--- config.mk ---
export PLATFORM = ihp-sg13g2
export DESIGN_NAME = vga_timing_receiver
export DESIGN_NICKNAME = d
export VERILOG_FILES = /design/src/rtl/vga_timing_receiver.sv
export SDC_FILE = /design/constraint.sdc
export NUM_CORES = 1
export LEC_CHECK = 0
export ABC_AREA = 1
export BUFFER_PORTS_ARGS = -buffer_cell sg13g2_buf_1
export CORE_ASPECT_RATIO = 0.6
export CORE_MARGIN = 22
export CORE_UTILIZATION = 59
export DETAILED_ROUTE_END_ITERATION = 10
export GPL_TIMING_DRIVEN = 0
export PLACE_DENSITY = 0.91
export SLEW_MARGIN = 5
export SYNTH_ARGS = -nofsm -noshare
export SYNTH_HDL_FRONTEND = slang
export SYNTH_SLANG_ARGS = --single-unit
--- constraint.sdc ---
create_clock -name clk_25 -period 2.5 [get_ports clk_25]
set_input_delay 0.375 -clock clk_25 [delete_from_list [all_inputs] [get_ports clk_25]]
set_output_delay 0.375 -clock clk_25 [all_outputs]
set_load 0.02 [all_outputs]
--- src/rtl/vga_timing_receiver.sv ---
// vga_timing_receiver
//   Sink-side checker for the 640x480@60 VGA timing generator. It recovers
//   pixel coordinates from the sync/blank stream and checks line, frame and
//   active-window geometry. It declares lock after LOCK_FRAMES consecutive
//   clean frames.
//
//   Ports
//     clk_25       pixel clock
//     rst          asynchronous reset, active-high
//     vga_hsync    horizontal sync, active-low
//     vga_vsync    vertical sync, active-low
//     sync_blank   1 = active video
//     clr_err      synchronous clear of err_flags (a same-cycle violation wins)
//     px_x, px_y   active pixel column/row, held when pixel_valid is low
//     pixel_valid  px_x/px_y qualify a visible pixel (only while locked)
//     line_start   pulse on pixel 0 of each active line
//     frame_start  pulse on pixel (0,0)
//     locked       timing verified
//     timing_err   one-cycle pulse per cycle with a detected violation
//     err_flags    sticky: [0] line length, [1] frame length,
//                          [2] active width, [3] active height
//
//   Interface semantics: there is no backpressure. pixel_valid is a pure
//   qualifier: a pixel is presented for exactly one clk_25 cycle when
//   pixel_valid is high, and px_x/px_y carry its coordinates in that cycle.
//
//   Pipeline: stage 1 registers the pins, edges compare stage 1 with its
//   previous value, stage 2 registers every output -> 2 clocks pin-to-output.
module vga_timing_receiver #(
  parameter int H_TOTAL     = 800,
  parameter int V_TOTAL     = 525,
  parameter int H_ACTIVE    = 640,
  parameter int V_ACTIVE    = 480,
  parameter int LOCK_FRAMES = 2
) (
  input  logic       clk_25,
  input  logic       rst,
  input  logic       vga_hsync,
  input  logic       vga_vsync,
  input  logic       sync_blank,
  input  logic       clr_err,
  output logic [9:0] px_x,
  output logic [9:0] px_y,
  output logic       pixel_valid,
  output logic       line_start,
  output logic       frame_start,
  output logic       locked,
  output logic       timing_err,
  output logic [3:0] err_flags
);

  localparam logic [1:0] ST_SEARCH  = 2'd0;
  localparam logic [1:0] ST_MEASURE = 2'd1;
  localparam logic [1:0] ST_LOCKED  = 2'd2;

  localparam logic [9:0] CNT_MAX = 10'h3ff;

  // Stage 1: input registers and their previous values (reset to idle levels).
  logic hs_q, vs_q, bl_q;
  logic hs_d, vs_d, bl_d;

  always_ff @(posedge clk_25 or posedge rst) begin
    if (rst) begin
      hs_q <= 1'b1;
      vs_q <= 1'b1;
      bl_q <= 1'b0;
      hs_d <= 1'b1;
      vs_d <= 1'b1;
      bl_d <= 1'b0;
    end else begin
      hs_q <= vga_hsync;
      vs_q <= vga_vsync;
      bl_q <= sync_blank;
      hs_d <= hs_q;
      vs_d <= vs_q;
      bl_d <= bl_q;
    end
  end

  logic hfall, vfall, blfall;
  assign hfall  = hs_d & ~hs_q;
  assign vfall  = vs_d & ~vs_q;
  assign blfall = bl_d & ~bl_q;

  // Geometry counters.
  logic [9:0] h_cnt, v_cnt, ax, ay;

  always_ff @(posedge clk_25 or posedge rst) begin
    if (rst) begin
      h_cnt <= '0;
      v_cnt <= '0;
      ax    <= '0;
      ay    <= '0;
    end else begin
      if (hfall)                  h_cnt <= '0;
      else if (h_cnt != CNT_MAX)  h_cnt <= h_cnt + 10'd1;

      if (vfall)                           v_cnt <= '0;
      else if (hfall && v_cnt != CNT_MAX)  v_cnt <= v_cnt + 10'd1;

      if (!bl_q)                 ax <= '0;
      else if (ax != CNT_MAX)    ax <= ax + 10'd1;

      if (vfall)                            ay <= '0;
      else if (blfall && ay != CNT_MAX)     ay <= ay + 10'd1;
    end
  end

  logic [1:0] state, state_nxt;
  logic [7:0] good_cnt, good_nxt;
  logic       viol_seen;

  // An hsync/blank edge coinciding with vfall belongs to the frame that is
  // ending, so it is folded into that frame's measurement before the clear.
  logic [10:0] h_meas, v_meas, a_meas;
  assign h_meas = {1'b0, h_cnt} + 11'd1;
  assign v_meas = {1'b0, v_cnt} + {10'd0, hfall};
  assign a_meas = {1'b0, ay} + {10'd0, blfall};

  logic       chk_en, sync_lost, any_viol;
  logic [3:0] viol;

  assign chk_en    = (state == ST_MEASURE) || (state == ST_LOCKED);
  // A saturated h_cnt means hsync has gone away; this is loss of signal,
  // not a geometry error, so it only forces a re-search.
  assign sync_lost = (h_cnt == CNT_MAX);

  assign viol[0] = chk_en & hfall  & (h_meas != 11'(H_TOTAL));
  assign viol[1] = chk_en & vfall  & (v_meas != 11'(V_TOTAL));
  assign viol[2] = chk_en & blfall & (ax != 10'(H_ACTIVE));
  assign viol[3] = chk_en & vfall  & (a_meas != 11'(V_ACTIVE));
  assign any_viol = |viol;

  always_comb begin
    state_nxt = state;
    good_nxt  = good_cnt;
    case (state)
      ST_SEARCH: begin
        if (vfall) begin
          state_nxt = ST_MEASURE;
          good_nxt  = '0;
        end
      end
      ST_MEASURE: begin
        if (vfall) begin
          if (viol_seen || any_viol) begin
            good_nxt = '0;
          end else begin
            good_nxt = good_cnt + 8'd1;
            if (good_cnt + 8'd1 >= 8'(LOCK_FRAMES)) state_nxt = ST_LOCKED;
          end
        end
      end
      ST_LOCKED: begin
        if (any_viol) begin
          state_nxt = ST_MEASURE;
          good_nxt  = '0;
        end
      end
      default: begin
        state_nxt = ST_SEARCH;
        good_nxt  = '0;
      end
    endcase
    if (sync_lost) begin
      state_nxt = ST_SEARCH;
      good_nxt  = '0;
    end
  end

  always_ff @(posedge clk_25 or posedge rst) begin
    if (rst) begin
      state     <= ST_SEARCH;
      good_cnt  <= '0;
      viol_seen <= 1'b0;
    end else begin
      state    <= state_nxt;
      good_cnt <= good_nxt;
      // Tracks violations within the current vfall-to-vfall window.
      if (vfall)          viol_seen <= 1'b0;
      else if (any_viol)  viol_seen <= 1'b1;
    end
  end

  // Stage 2: registered outputs.
  logic px_ok;
  assign px_ok = bl_q && (state == ST_LOCKED);

  always_ff @(posedge clk_25 or posedge rst) begin
    if (rst) begin
      px_x        <= '0;
      px_y        <= '0;
      pixel_valid <= 1'b0;
      line_start  <= 1'b0;
      frame_start <= 1'b0;
      locked      <= 1'b0;
      timing_err  <= 1'b0;
      err_flags   <= '0;
    end else begin
      pixel_valid <= px_ok;
      if (px_ok) begin
        px_x <= ax;
        px_y <= ay;
      end
      line_start  <= px_ok && (ax == 10'd0);
      frame_start <= px_ok && (ax == 10'd0) && (ay == 10'd0);
      locked      <= (state_nxt == ST_LOCKED);
      timing_err  <= any_viol;
      err_flags   <= (clr_err ? 4'b0000 : err_flags) | viol;
    end
  end

endmodule

* Yosys cells after proc, flatten, opt, wreduce, memory -nomap -nowiden
Index checks and enable logic that the tools add are counted.
Storage, ports and cells: logic and storage cells 100, input port bits 6, bits in read-only memories 0, memories kept 0, output and inout bits 29, register bits 86, RAM bits 0, latch bits 0
Cells by class: reductions and logical operators 16, mux-type cells 24, bitwise logic cells 14, equal/unequal tests 16, shift-type cells 0, add/subtract/negate cells 8, multipliers 0, divide/modulo/power cells 0, $lt $le $gt $ge 1
Operator list (number):
- $mux W10 | 8
- $ne A10 B10 Y1 const B | 5
- $add A10 B1 Y10 const B | 4
- $mux W8 | 5
- $pmux W8 S3 | 1
- $add A10 B1 Y11 | 2
- $ne A11 B10 Y1 const B | 2
- $logic_not A10 Y1 | 2
- $mux W2 | 6
- $add A10 B1 Y11 const B | 1
- $ne A11 B9 Y1 const B | 1
- $and A1 B1 Y1 | 10
- $eq A10 B10 Y1 const B | 1
- $ne A3 B3 Y1 const B | 3
- $add A8 B1 Y8 const B | 1
- $ge A8 B2 Y1 const B | 1
- $reduce_bool A2 Y1 | 4
- $pmux W2 S3 | 1
- $logic_and A1 B1 Y1 | 5
- $eq A2 B2 Y1 const B | 2
- $mux W4 | 1
- $or A4 B4 Y4 | 1
- $reduce_or A4 Y1 | 1
- $not A1 Y1 | 3
- other kinds (6) | 8

* Longest topological paths before layout
Gate-level depths: netlist of run 1.
depth in word-level cells 12, mapped depth 13, mapped depth without buffers 13

* Worst setup path after synthesis of run 1
Ideal clock, no wire load.
kind register to register, start register ay[2], end register good_cnt[0], data required time 2.381 ns, data arrival time 1.111 ns, path buffers 0, path slack 1.270 ns, cell stages (with the launch flop) 12, setup time 0.119 ns, period minus slack after synthesis 1.230 ns, cells stage by stage dfrbpq_1 -> nand2_2 -> nor2_2 -> nand3b_1 -> nand2_2 -> nand3_1 -> a21oi_2 -> nand4_1 -> nand2_2 -> nand2_2 -> nand2_1 -> nand2_1
On the way: cells in the longest elaborated chain, start to end 9, elaborated cells on any way between the ends 11
Ends and longest elaborated chain:
- start, declared | RTL line 86 | logic [9:0] h_cnt, v_cnt, ax, ay;
- start signal, assigned | RTL line 105 | else if (blfall && ay != CNT_MAX) ay <= ay + 10'd1;
- $add A10 B1 Y11 * | RTL line 118 | assign a_meas = {1'b0, ay} + {10'd0, blfall};
- $ne A11 B9 Y1 * | RTL line 131 | assign viol[3] = chk_en & vfall & (a_meas != 11'(V_ACTIVE));
- $and A1 B1 Y1 * | RTL line 131
- $reduce_or A4 Y1 * | RTL line 132 | assign any_viol = |viol;
- $logic_or A1 B1 Y1 | RTL line 146 | if (viol_seen || any_viol) begin
- $mux W8 | RTL line 146
- $mux W8 | RTL line 145 | if (vfall) begin
- $pmux W8 S3 | RTL line 137 | case (state)
- $mux W8 | RTL line 165 | if (sync_lost) begin
- end signal, assigned | RTL line 178 | good_cnt <= good_nxt;
- end, declared | RTL line 110 | logic [7:0] good_cnt, good_nxt;
Every way passes the cells marked *; elsewhere a longest branch is shown, timed or not. The select of a mux whose other input is x is not followed. A chain may end at the register's enable or synchronous reset.

* Worst setup path after layout of run 1
start register h_cnt[0], end register good_cnt[0]
On the way: cells in the longest elaborated chain, start to end 9, elaborated cells on any way between the ends 14
Ends and longest elaborated chain:
- start, declared | RTL line 86
- start signal, assigned | RTL line 96 | else if (h_cnt != CNT_MAX) h_cnt <= h_cnt + 10'd1;
- $add A10 B1 Y11 | RTL line 116 | assign h_meas = {1'b0, h_cnt} + 11'd1;
- $ne A11 B10 Y1 | RTL line 128 | assign viol[0] = chk_en & hfall & (h_meas != 11'(H_TOTAL));
- $and A1 B1 Y1 | RTL line 128
- $reduce_or A4 Y1 | RTL line 132
- $logic_or A1 B1 Y1 | RTL line 146
- $mux W8 | RTL line 146
- $mux W8 | RTL line 145
- $pmux W8 S3 | RTL line 137
- $mux W8 | RTL line 165
Several ways; a longest one is shown, not always the timed one. The select of a mux whose other input is x is not followed.

==> flow_metrics.tcl, run 1 <==
set metrics [dict create \
    status "complete, but fails checks" \
    failed_checks "max-fanout violations" \
    first_pass_iters 4 \
    min_period_over_period 0.700 \
    global_router_s_overall_resource_usage 0.0769 \
    vias_per_cell 6.40 \
    fin_total_pwr_w 0.00356 \
    timing.critical_path.required_ns 2.67 \
    fmax_mhz 571 \
    detailroute.via_count 3368 \
    final_hold_viol_count 0 \
    drc 0 \
    path_class "reg2reg" \
    synth_top_cells_by_count "85 x sg13g2_dfrbpq_1, 57 x sg13g2_nand2_1, 56 x sg13g2_inv_1, 38 x sg13g2_o21ai_1, 37 x sg13g2_nor2_1" \
    synth-seq-area-share 0.579 \
    antenna_found_initial 0 \
    synth_largest_area_cell "sg13g2_dfrbpq_1" \
    clkPwrFrac 0.394 \
    clk_pin_slew_ns 0.03 \
    post-cts-setup-buffers 0 \
    synth_top_cells_by_area "sg13g2_dfrbpq_1 58%, sg13g2_nand2_1 5.8%, sg13g2_o21ai_1 4.8%" \
    synthCells 439 \
    internal_power_w 0.00296 \
    use_metal3 0.124 \
    critical_path.slowest_cell "sg13g2_dfrbpq_1" \
    grt_overflow 0 \
    unrepaired_setup_endpoints_after_global_routing "false" \
    place.gp.congestion 0.478 \
    clock-sinks 85 \
    slew_viol_final 0 \
    port_buffers 34 \
    clk_latency_ns 0.30 \
    htree_num_levels 4 \
    hold_path_class "in2reg" \
    number_of_synthesis_warnings 1 \
    ctsLongestPathBuffers 2 \
    synth_nets 445 \
    gr_layer_usage_metal2 0.192 \
    cts.repair.resized 0 \
    num_cts_buffers 17 \
    gr-max-usage-layer "Metal2" \
    detail-route-antenna-nets 0 \
    grt_pass1_vias 3312 \
    period_minus_slack_ns 1.75 \
    grt_pass1_wl_um 20900 \
    post_route_cells_drive_above_1_share 0.0875 \
    layout.nets 523 \
    fp-row-count 22 \
    worst_setup_path_start_kind "flop" \
    post_synth_num_cell_types 28 \
    first_iter_violations 253 \
    dieArea_um2 24100 \
    tritoncts_clock_tree "built" \
    synth_largest_type_area_fraction 0.579 \
    synthMostInstantiatedCell "sg13g2_dfrbpq_1" \
    place_inst 498 \
    die_h_um 129 \
    arrival_ns 1.92 \
    total_leakage_power_nw 273 \
    die_width_um 186 \
    timing.critical_path.mode_cell "sg13g2_nand2_1" \
    cpPeakStageDelay_ns 0.22 \
    final_critical_path_setup_slack_ns 0.749 \
    layout_area_growth_over_synthesis_pct 17.2 \
    cts_hold_buf 0 \
    critPathMaxFanout 8 \
    grt_util_metal4 0.000781 \
    number_of_max_fanout_violations_in_the_final_report 1 \
    timing.slew.headroom 0.887 \
    vdd_ir_drop_max_v 0.00682 \
    floorplan.initialDensity 0.608 \
    p_sw_w 0.000602 \
    taps 0 \
    wire_length_after_detailed_routing_um 13000 \
    share_comb_of_total_power 0.056 \
    critPathTopFamily "simple AND/OR/NAND/NOR gates" \
    setup_viol_count_final 0 \
    hpwlAfterDp_um 9680 \
    antenna_cells 0 \
    synth.cell_area_um2 7190 \
    pre_cts_ws_ns 0.807 \
    endpoint_kind "flop" \
    cellPowerDensity_nw_per_um2 422 \
    post_drt_wl_per_cell_um 24.8 \
    seq_power_share 0.550 \
    floorplan.core_area_um2 11800 \
    filler_cell_count 499 \
    post_synth.cell_area_avg_um2 16.4 \
    boundaryPins 35 \
    crit_path_cell_trace "nand2_2 > nor3_2 > nand2_1 > nor2_1 > nand2_1 > nor2_1 > nand2_2 > buf_1 > buf_1 > nand3_1 > nand2_1" \
    timing.clock.skew_ns 0.00954 \
    flops_latches_synth 85 \
    netSwitchingFraction 0.169 \
    synth_top_flop_cell "sg13g2_dfrbpq_1" \
    clockRootBuffer "sg13g2_buf_8" \
    final-instance-count-excl-fill 526 \
    cap_violations 0 \
    grt_start_max_net_pins 17 \
    timing.critical_path.buf_inv 2 \
    timing_worst_slew_pin_value_ns 0.283 \
]
-- through the flow --
stage / cell area, µm² / utilization / setup TNS (ns) / hold WS (ns)
2_1_floorplan: 7190 / - / 0 / 0.191
3_3_place_gp: 7430 / 0.629 / -7.46 / 0.196
3_5_place_dp: 7620 / 0.645 / 0 / 0.202
4_1_cts: 8420 / 0.713 / 0 / 0.152
5_1_grt: 8420 / 0.713 / 0 / 0.125
6_report: 8420 / 0.713 / 0 / 0.159
-- registers in the layout, indices dropped and copies added, names as in the netlist --
name         count
ax              10
ay              10
bl_d             1
bl_q             1
err_flags        4
frame_start      1
good_cnt         8
h_cnt           10
hs_d             1
hs_q             1
line_start       1
locked           1
pixel_valid      1
px_x            10
px_y            10
state            1
timing_err       1
v_cnt           10
viol_seen        1
vs_d             1
vs_q             1
-- power by group through the flow --
stage	Clock [W]	Combinational [W]	Sequential [W]
4_1_cts	0.00142	0.000197	0.00196
3_5_place_dp	0	0.000194	0.00197
2_1_floorplan	0	0.000120	0.00198
3_3_place_gp	0	0.000177	0.00198
6_report	0.00140	0.000198	0.00196
5_1_grt	0.00147	0.000218	0.00196
-- cells by family (layout without fill, tap and decap cells) --
logic type,Yosys count,in the layout,share of synthesized area
AOI/OAI and AO/OA,70,70,0.0911
xor gates and xnor gates,8,8,0.0162
buffers and inverters,68,155,0.0550
DFF,85,85,0.579
muxes,5,5,0.0126
and+or+nand+nor,203,203,0.246
-- layout make-up --
class / instances / area (µm²) / share of cell area
Clock buffer: 17 / 749 / 0.0890
Inverter: 60 / 337 / 0.0401
Sequential cell: 85 / 4160 / 0.494
Multi-Input combinational cell: 286 / 2630 / 0.312
Buffer: 8 / 58.1 / 0.00689
Timing Repair Buffer: 59 / 428 / 0.0508
Clock inverter: 11 / 59.9 / 0.00711
-- layer usage --
layer	wire (µm)	share of wire	vias up
Metal5	0	0	-
Metal4	457	0.035	0
Metal3	5960	0.46	111
Metal2	6610	0.51	1580
Metal1	-	-	1677
-- path summary, 6_finish.rpt --
check / startpoint / endpoint / slack (ns) / depth (start not counted)
worst max-delay path: h_cnt[0]$_DFFE_PP0P_ / good_cnt[0]$_DFFE_PP0P_ / 0.75 / 11
worst min-delay path: sync_blank / bl_q$_DFF_PP0_ / 0.16 / 1
worst max register to register: h_cnt[0]$_DFFE_PP0P_ / good_cnt[0]$_DFFE_PP0P_ / 0.75 / 11
worst min register to register: vs_q$_DFF_PP1_ / vs_d$_DFF_PP1_ / 0.21 / 0
max in group asynchronous: rst / px_y[9]$_DFFE_PP0P_ / 1.43 / 6
min in group asynchronous: rst / ay[9]$_DFFE_PP0P_ / 0.59 / 4
-- layout by cell type (no fill, tap or decap), drive strengths merged --
master and instances:
a21o 1, a21oi 29, a221oi 2, and2 1, and3 4, and4 1, buf 84, dfrbpq 85
inv 71, mux2 5, nand2 73, nand2b 7, nand3 28, nand3b 2, nand4 5, nor2 43
nor2b 9, nor3 28, nor4 2, o21ai 38, xnor2 6, xor2 2
(Power assumes the default switching activity.)
==> run 2: changes to the inputs <==
- clock period: 2.5 -> 1.64 ns (I/O delays scaled with it)
==> run 2 against run 1 <==
Compared with the run above: the run still ends with max-fanout violations unresolved; highest routed layer is now Metal5; global-route usage rose by 0.054 points; sequential power rose by 53%; design area rose by 1.2%; sequential share of layout area fell by 0.61 points; combinational power rose by 58%; clock skew rose by 0.018 ns; total power rose by 53%; worst hold slack got worse by 0.13 ns; critical path depth rose by 2; clock power rose by 54%; largest power group unchanged; clock-buffer cell count did not move.
==> flow_metrics.tcl, run 2 (synthesis gave the netlist of run 1 again) <==
set metrics [dict create \
    r2r.worst_path.cells 13 \
    grt_start_max_net_pins 17 \
    floorplan.initialDensity 0.608 \
    setup_viol_count_final 0 \
    arrival_ns 1.79 \
    ctsLongestPathBuffers 2 \
    fin_total_pwr_w 0.00546 \
    antenna_cells 0 \
    die_h_um 129 \
    timing.clock.skew_ns 0.0279 \
    r2r_startpoint "locked$_DFF_PP0_" \
    htree_num_levels 4 \
    endpoint_kind "flop" \
    timing.critical_path.required_ns 1.83 \
    hold_start "sync_blank" \
    cpPeakStageDelay_ns 0.19 \
    worst_setup_path_start_kind "flop" \
    boundaryPins 35 \
    min_period_over_period 0.977 \
    fp-row-count 22 \
    port_buffers 34 \
    share_comb_of_total_power 0.057 \
    critPathMaxFanout 8 \
    grt_pass1_vias 3324 \
    drc 0 \
    number_of_max_fanout_violations_in_the_final_report 1 \
    grt_overflow 0 \
    final_hold_viol_count 0 \
    die_width_um 186 \
    status "complete, but fails checks" \
    netSwitchingFraction 0.173 \
    failed_checks "max-fanout violations" \
    floorplan.core_area_um2 11800 \
    timing.critical_path.mode_cell "sg13g2_nor2_1" \
    layout_common_cells "85 x sg13g2_dfrbpq_1, 75 x sg13g2_buf_1, 66 x sg13g2_inv_1" \
    fmax_mhz 624 \
    timing.slew.headroom 0.901 \
    total_leakage_power_nw 275 \
    seq_power_share 0.547 \
    place.gp.congestion 0.479 \
    path_class "reg2reg" \
    tritoncts_clock_tree "built" \
    antenna_found_initial 0 \
    internal_power_w 0.00451 \
    worst_hold_path.num_cells 1 \
    clkPwrFrac 0.395 \
    post_drt_wl_per_cell_um 25.8 \
    first_pass_iters 4 \
    detail-route-antenna-nets 0 \
    clk_pin_slew_ns 0.03 \
    detailroute.via_count 3530 \
    dieArea_um2 24100 \
    clock-sinks 85 \
    taps 0 \
    clk_latency_ns 0.30 \
    vdd_ir_drop_max_v 0.0145 \
    placed_cell_area_um2 7620 \
    first_iter_violations 275 \
    clockRootBuffer "sg13g2_buf_8" \
    cap_violations 0 \
    final_critical_path_setup_slack_ns 0.0376 \
    wire_length_after_detailed_routing_um 13800 \
    timing_worst_slew_pin_value_ns 0.248 \
    post_route_cells_drive_above_1_share 0.101 \
    layout.nets 534 \
    grt_pass1_wl_um 21200 \
    crit_path_cell_trace "inv_1 > nor2_1 > nor2_1 > nor2_1 > inv_1 > a21oi_1 > a21oi_2 > nand4_1 > nand2_2 > buf_2 > nand2_2 > nand2_1 > nand2_1" \
    slew_viol_final 0 \
    num_cts_buffers 17 \
    most_common_library_cell_in_the_layout_ignoring_fill_and_taps "sg13g2_dfrbpq_1" \
    vias_per_cell 6.57 \
    cts_hold_buf 0 \
    period_minus_slack_ns 1.60 \
    global_router_s_overall_resource_usage 0.0775 \
    p_sw_w 0.000945 \
    critical_path.slowest_cell "sg13g2_dfrbpq_1" \
    worstSetupStartpoint "locked$_DFF_PP0_" \
    post-route-cell-area_um2 8530 \
    hold_path_class "in2reg" \
    hpwlAfterDp_um 9470 \
    cellPowerDensity_nw_per_um2 640 \
    final.hold.worst_slack_ns 0.0259 \
    pre_cts_ws_ns -0.0367 \
    layout_area_growth_over_synthesis_pct 18.7 \
    layout.core_utilization 0.722 \
]
[run 2: timing repair]
item | in CTS | in global routing
resized for setup | 2 | 5
pin swaps | 1 | 8
setup buffers | 0 | 11
setup endpoints to repair | 8 | 18
[run 2: per-stage QoR]
stage	cells	TNS (ns)
5_1_grt	537	-0.920
6_report	537	0
3_5_place_dp	498	-0.230
2_1_floorplan	439	0
4_1_cts	526	0
3_3_place_gp	473	0
[run 2: final cells by class]
class                   instances  area [µm²]
plain buffers                   8        58.1
clock buffers                  17         749
clock inverters                11        59.9
fillers                       449        3290
inverters                      60         339
multi-input cells             286        2650
flip-flops and latches         85        4160
repair buffers                 70         513
[run 2: routing by layer]
layer   up-vias  wire length (µm)  track usage
Metal3      181              6190        0.124
Metal4        6              1030     0.000586
Metal1     1698                 -            -
Metal5        -                46            0
Metal2     1645              6570        0.195
[run 2: critical path: cells and delay by family, from the launching register on]
| family | cells | cell delay [ns] |
|---|---|---|
| buffers and inverters | 3 | 0.27 |
| flip-flops | 1 | 0.19 |
| AO/OA/AOI/OAI | 2 | 0.19 |
| AND/OR/NAND/NOR | 8 | 0.82 |
[run 2: power groups by stage]
stage / registers, W / logic [W] / clock network [W]
final: 0.00299 / 0.000312 / 0.00216
after global routing: 0.00299 / 0.000341 / 0.00226
after CTS: 0.00298 / 0.000300 / 0.00217
after detailed placement: 0.00301 / 0.000295 / 0
after global placement: 0.00300 / 0.000269 / 0
after floorplan: 0.00301 / 0.000183 / 0
[run 2: path summary, 6_finish.rpt]
check	endpoint	slack [ns]
setup reg to reg	good_cnt[5]$_DFFE_PP0P_	0.04
max in group asynchronous	frame_start$_DFF_PP0_	0.68
hold reg to reg	vs_d$_DFF_PP1_	0.20
hold / removal	bl_q$_DFF_PP0_	0.03
setup / recovery	good_cnt[5]$_DFFE_PP0P_	0.04
min in group asynchronous	ay[9]$_DFFE_PP0P_	0.45
==> run 3: changes to the inputs <==
- CELL_PAD_IN_SITES_DETAIL_PLACEMENT: unset -> 0
- CELL_PAD_IN_SITES_GLOBAL_PLACEMENT: unset -> 1
- CORE_UTILIZATION: 59 -> 47
- PLACE_DENSITY: 0.91 -> unset
- PLACE_DENSITY_LB_ADDON: unset -> 0.05
- REMOVE_ABC_BUFFERS: unset -> 1
==> run 3 against run 2 <==
Compared with the run above: the run still ends with max-fanout violations unresolved; worst hold slack better by 0.027 ns; design area about the same; wire length down 11%; combinational power about the same; highest routed layer is now Metal4.
==> flow_metrics.tcl, run 3 (synthesis gave the netlist of run 1 again) <==
set metrics [dict create \
    slew_viol_final 0 \
    boundaryPins 35 \
    taps 0 \
    first_pass_iters 4 \
    hold_path_class "in2reg" \
    rr_endpoint "good_cnt[1]$_DFFE_PP0P_" \
    layout_area_growth_over_synthesis_pct 18.8 \
    cpPeakStageDelay_ns 0.20 \
    floorplan.core_area_um2 15100 \
    post-route-cell-area_um2 8530 \
    die_h_um 140 \
    ctsLongestPathBuffers 2 \
    period_minus_slack_ns 1.52 \
    vdd_ir_drop_max_v 0.0115 \
    worst_hold_path.num_cells 2 \
    timing.critical_path.required_ns 1.82 \
    final-instance-count-excl-fill 530 \
    share_comb_of_total_power 0.057 \
    timing.slew.headroom 0.871 \
    grt_overflow 0 \
    placed_cell_area_um2 7590 \
    cellPowerDensity_nw_per_um2 637 \
    worst_setup_path_start_kind "flop" \
    htree_num_levels 4 \
    post_drt_wl_per_cell_um 23.3 \
    first_iter_violations 129 \
    setup_viol_count_final 0 \
    dieArea_um2 28500 \
    tritoncts_clock_tree "built" \
    critPathMaxFanout 8 \
    timing.critical_path.buf_inv 3 \
    timing.critical_path.mode_cell "sg13g2_nand2_2" \
    place_inst 494 \
    antenna_cells 0 \
    path_class "reg2reg" \
    critical_path.slowest_cell "sg13g2_dfrbpq_1" \
    fin_total_pwr_w 0.00544 \
    cap_violations 0 \
    crit_path_cell_trace "nand2_2 > nor3_2 > nand2_2 > nor2_2 > nand2_1 > nor2_2 > nand2_2 > buf_4 > buf_4 > nand2_2 > buf_2 > nor3_1 > nand2_1 > nand2_1" \
    critPathTopFamily "simple AND/OR/NAND/NOR gates" \
    most_common_library_cell_in_the_layout_ignoring_fill_and_taps "sg13g2_dfrbpq_1" \
    p_sw_w 0.000920 \
    final.hold.worst_slack_ns 0.0525 \
    layout_common_cells "80 x sg13g2_dfrbpq_1, 67 x sg13g2_inv_1, 62 x sg13g2_buf_1" \
    clkPwrFrac 0.395 \
    vias_per_cell 5.82 \
    global_router_s_overall_resource_usage 0.0610 \
    number_of_max_fanout_violations_in_the_final_report 1 \
    detail-route-antenna-nets 0 \
    num_cts_buffers 17 \
    netSwitchingFraction 0.169 \
    seq_power_share 0.548 \
    post_route_cells_drive_above_1_share 0.121 \
    detailroute.via_count 3086 \
    worst_setup_slack_for_register_to_register_paths_ns 0.12 \
    fp-row-count 25 \
    r2r.worst_path.cells 14 \
    status "complete, but fails checks" \
    clockRootBuffer "sg13g2_buf_8" \
    r2r_startpoint "h_cnt[2]$_DFFE_PP0P_" \
    layout.nets 527 \
    grt_pass1_wl_um 20000 \
    timing_worst_slew_pin_value_ns 0.323 \
    port_buffers 34 \
    worstSetupStartpoint "h_cnt[2]$_DFFE_PP0P_" \
    fmax_mhz 660 \
    clock-sinks 85 \
    min_to "vs_q$_DFF_PP1_" \
    min_period_over_period 0.924 \
    arrival_ns 1.70 \
    hpwlAfterDp_um 9190 \
    drc 0 \
    final_hold_viol_count 0 \
    antenna_found_initial 0 \
    internal_power_w 0.00452 \
    hold_start "vga_vsync" \
    clk_pin_slew_ns 0.03 \
    clk_latency_ns 0.30 \
    floorplan.initialDensity 0.477 \
    grt_pass1_vias 3398 \
    place.gp.congestion 0.493 \
    total_leakage_power_nw 455 \
    timing.clock.skew_ns 0.00635 \
    failed_checks "max-fanout violations" \
    die_width_um 204 \
    grt_start_max_net_pins 17 \
    wire_length_after_detailed_routing_um 12400 \
    endpoint_kind "flop" \
]
==> run 3: changes by cell type in the layout (fill, tap and decap cells not counted), moves of 3 or more <==
cell	change
sg13g2_dfrbpq_2	+5
sg13g2_buf_4	+3
sg13g2_buf_1	-13
sg13g2_dfrbpq_1	-5
==> run 3: through the flow <==
| stage | utilization | setup TNS (ns) | setup slack, ns |
|---|---|---|---|
| 3_5_place_dp | 0.504 | -1.74 | -0.223 |
| 4_1_cts | 0.560 | 0 | 0.0191 |
| 6_report | 0.567 | 0 | 0.124 |
| 2_1_floorplan | - | -24.25 | -0.285 |
| 3_3_place_gp | 0.490 | -84.73 | -0.960 |
| 5_1_grt | 0.567 | -0.0000685 | -0.0000685 |
==> run 3: layout make-up <==
cell class	instances	area [µm²]
clock inverter	11	59.9
inverter	60	337
fill	816	6520
sequential	85	4170
clock buffer	17	749
timing repair buffer	71	570
multi-input combinational	286	2650
==> run 3: timing repair <==
action,in CTS,in global routing
endpoints found under the setup margin,9,9
gates resized for setup,9,11
hold buffers,0,1
setup buffers,1,6
hold endpoints to repair,0,1
pin swaps,2,5
==> run 3: worst max path at each step <==
stage,endpoint,cells past startpoint,slack [ns]
final,good_cnt[1]$_DFFE_PP0P_,14,0.12
after global routing,good_cnt[7]$_DFFE_PP0P_,14,-0.00007
after CTS,good_cnt[1]$_DFFE_PP0P_,14,0.02
after detailed placement,good_cnt[1]$_DFFE_PP0P_,14,-0.22
after global placement,good_cnt[3]$_DFFE_PP0P_,2,-0.96
after floorplan,ax[0]$_DFFE_PP0P_,1,-0.29
==> run 3: per-layer routing <==
layer / wire length [µm] / part of all wire / GRT usage / vias to the layer above
Metal1: - / - / - / 1678
Metal2: 5900 / 0.48 / 0.133 / 1384
Metal3: 6390 / 0.52 / 0.113 / 24
Metal4: 84 / 0.0068 / 0 / 0
Metal5: 0 / 0 / 0 / -
==> run 3: power groups by stage <==
stage / clock [W] / sequential [W] / combinational (W)
floorplan: 0 / 0.00302 / 0.000181
global placement: 0 / 0.00302 / 0.000276
detailed placement: 0 / 0.00301 / 0.000294
CTS: 0.00218 / 0.00298 / 0.000305
global route: 0.00226 / 0.00299 / 0.000346
finish: 0.00215 / 0.00298 / 0.000309
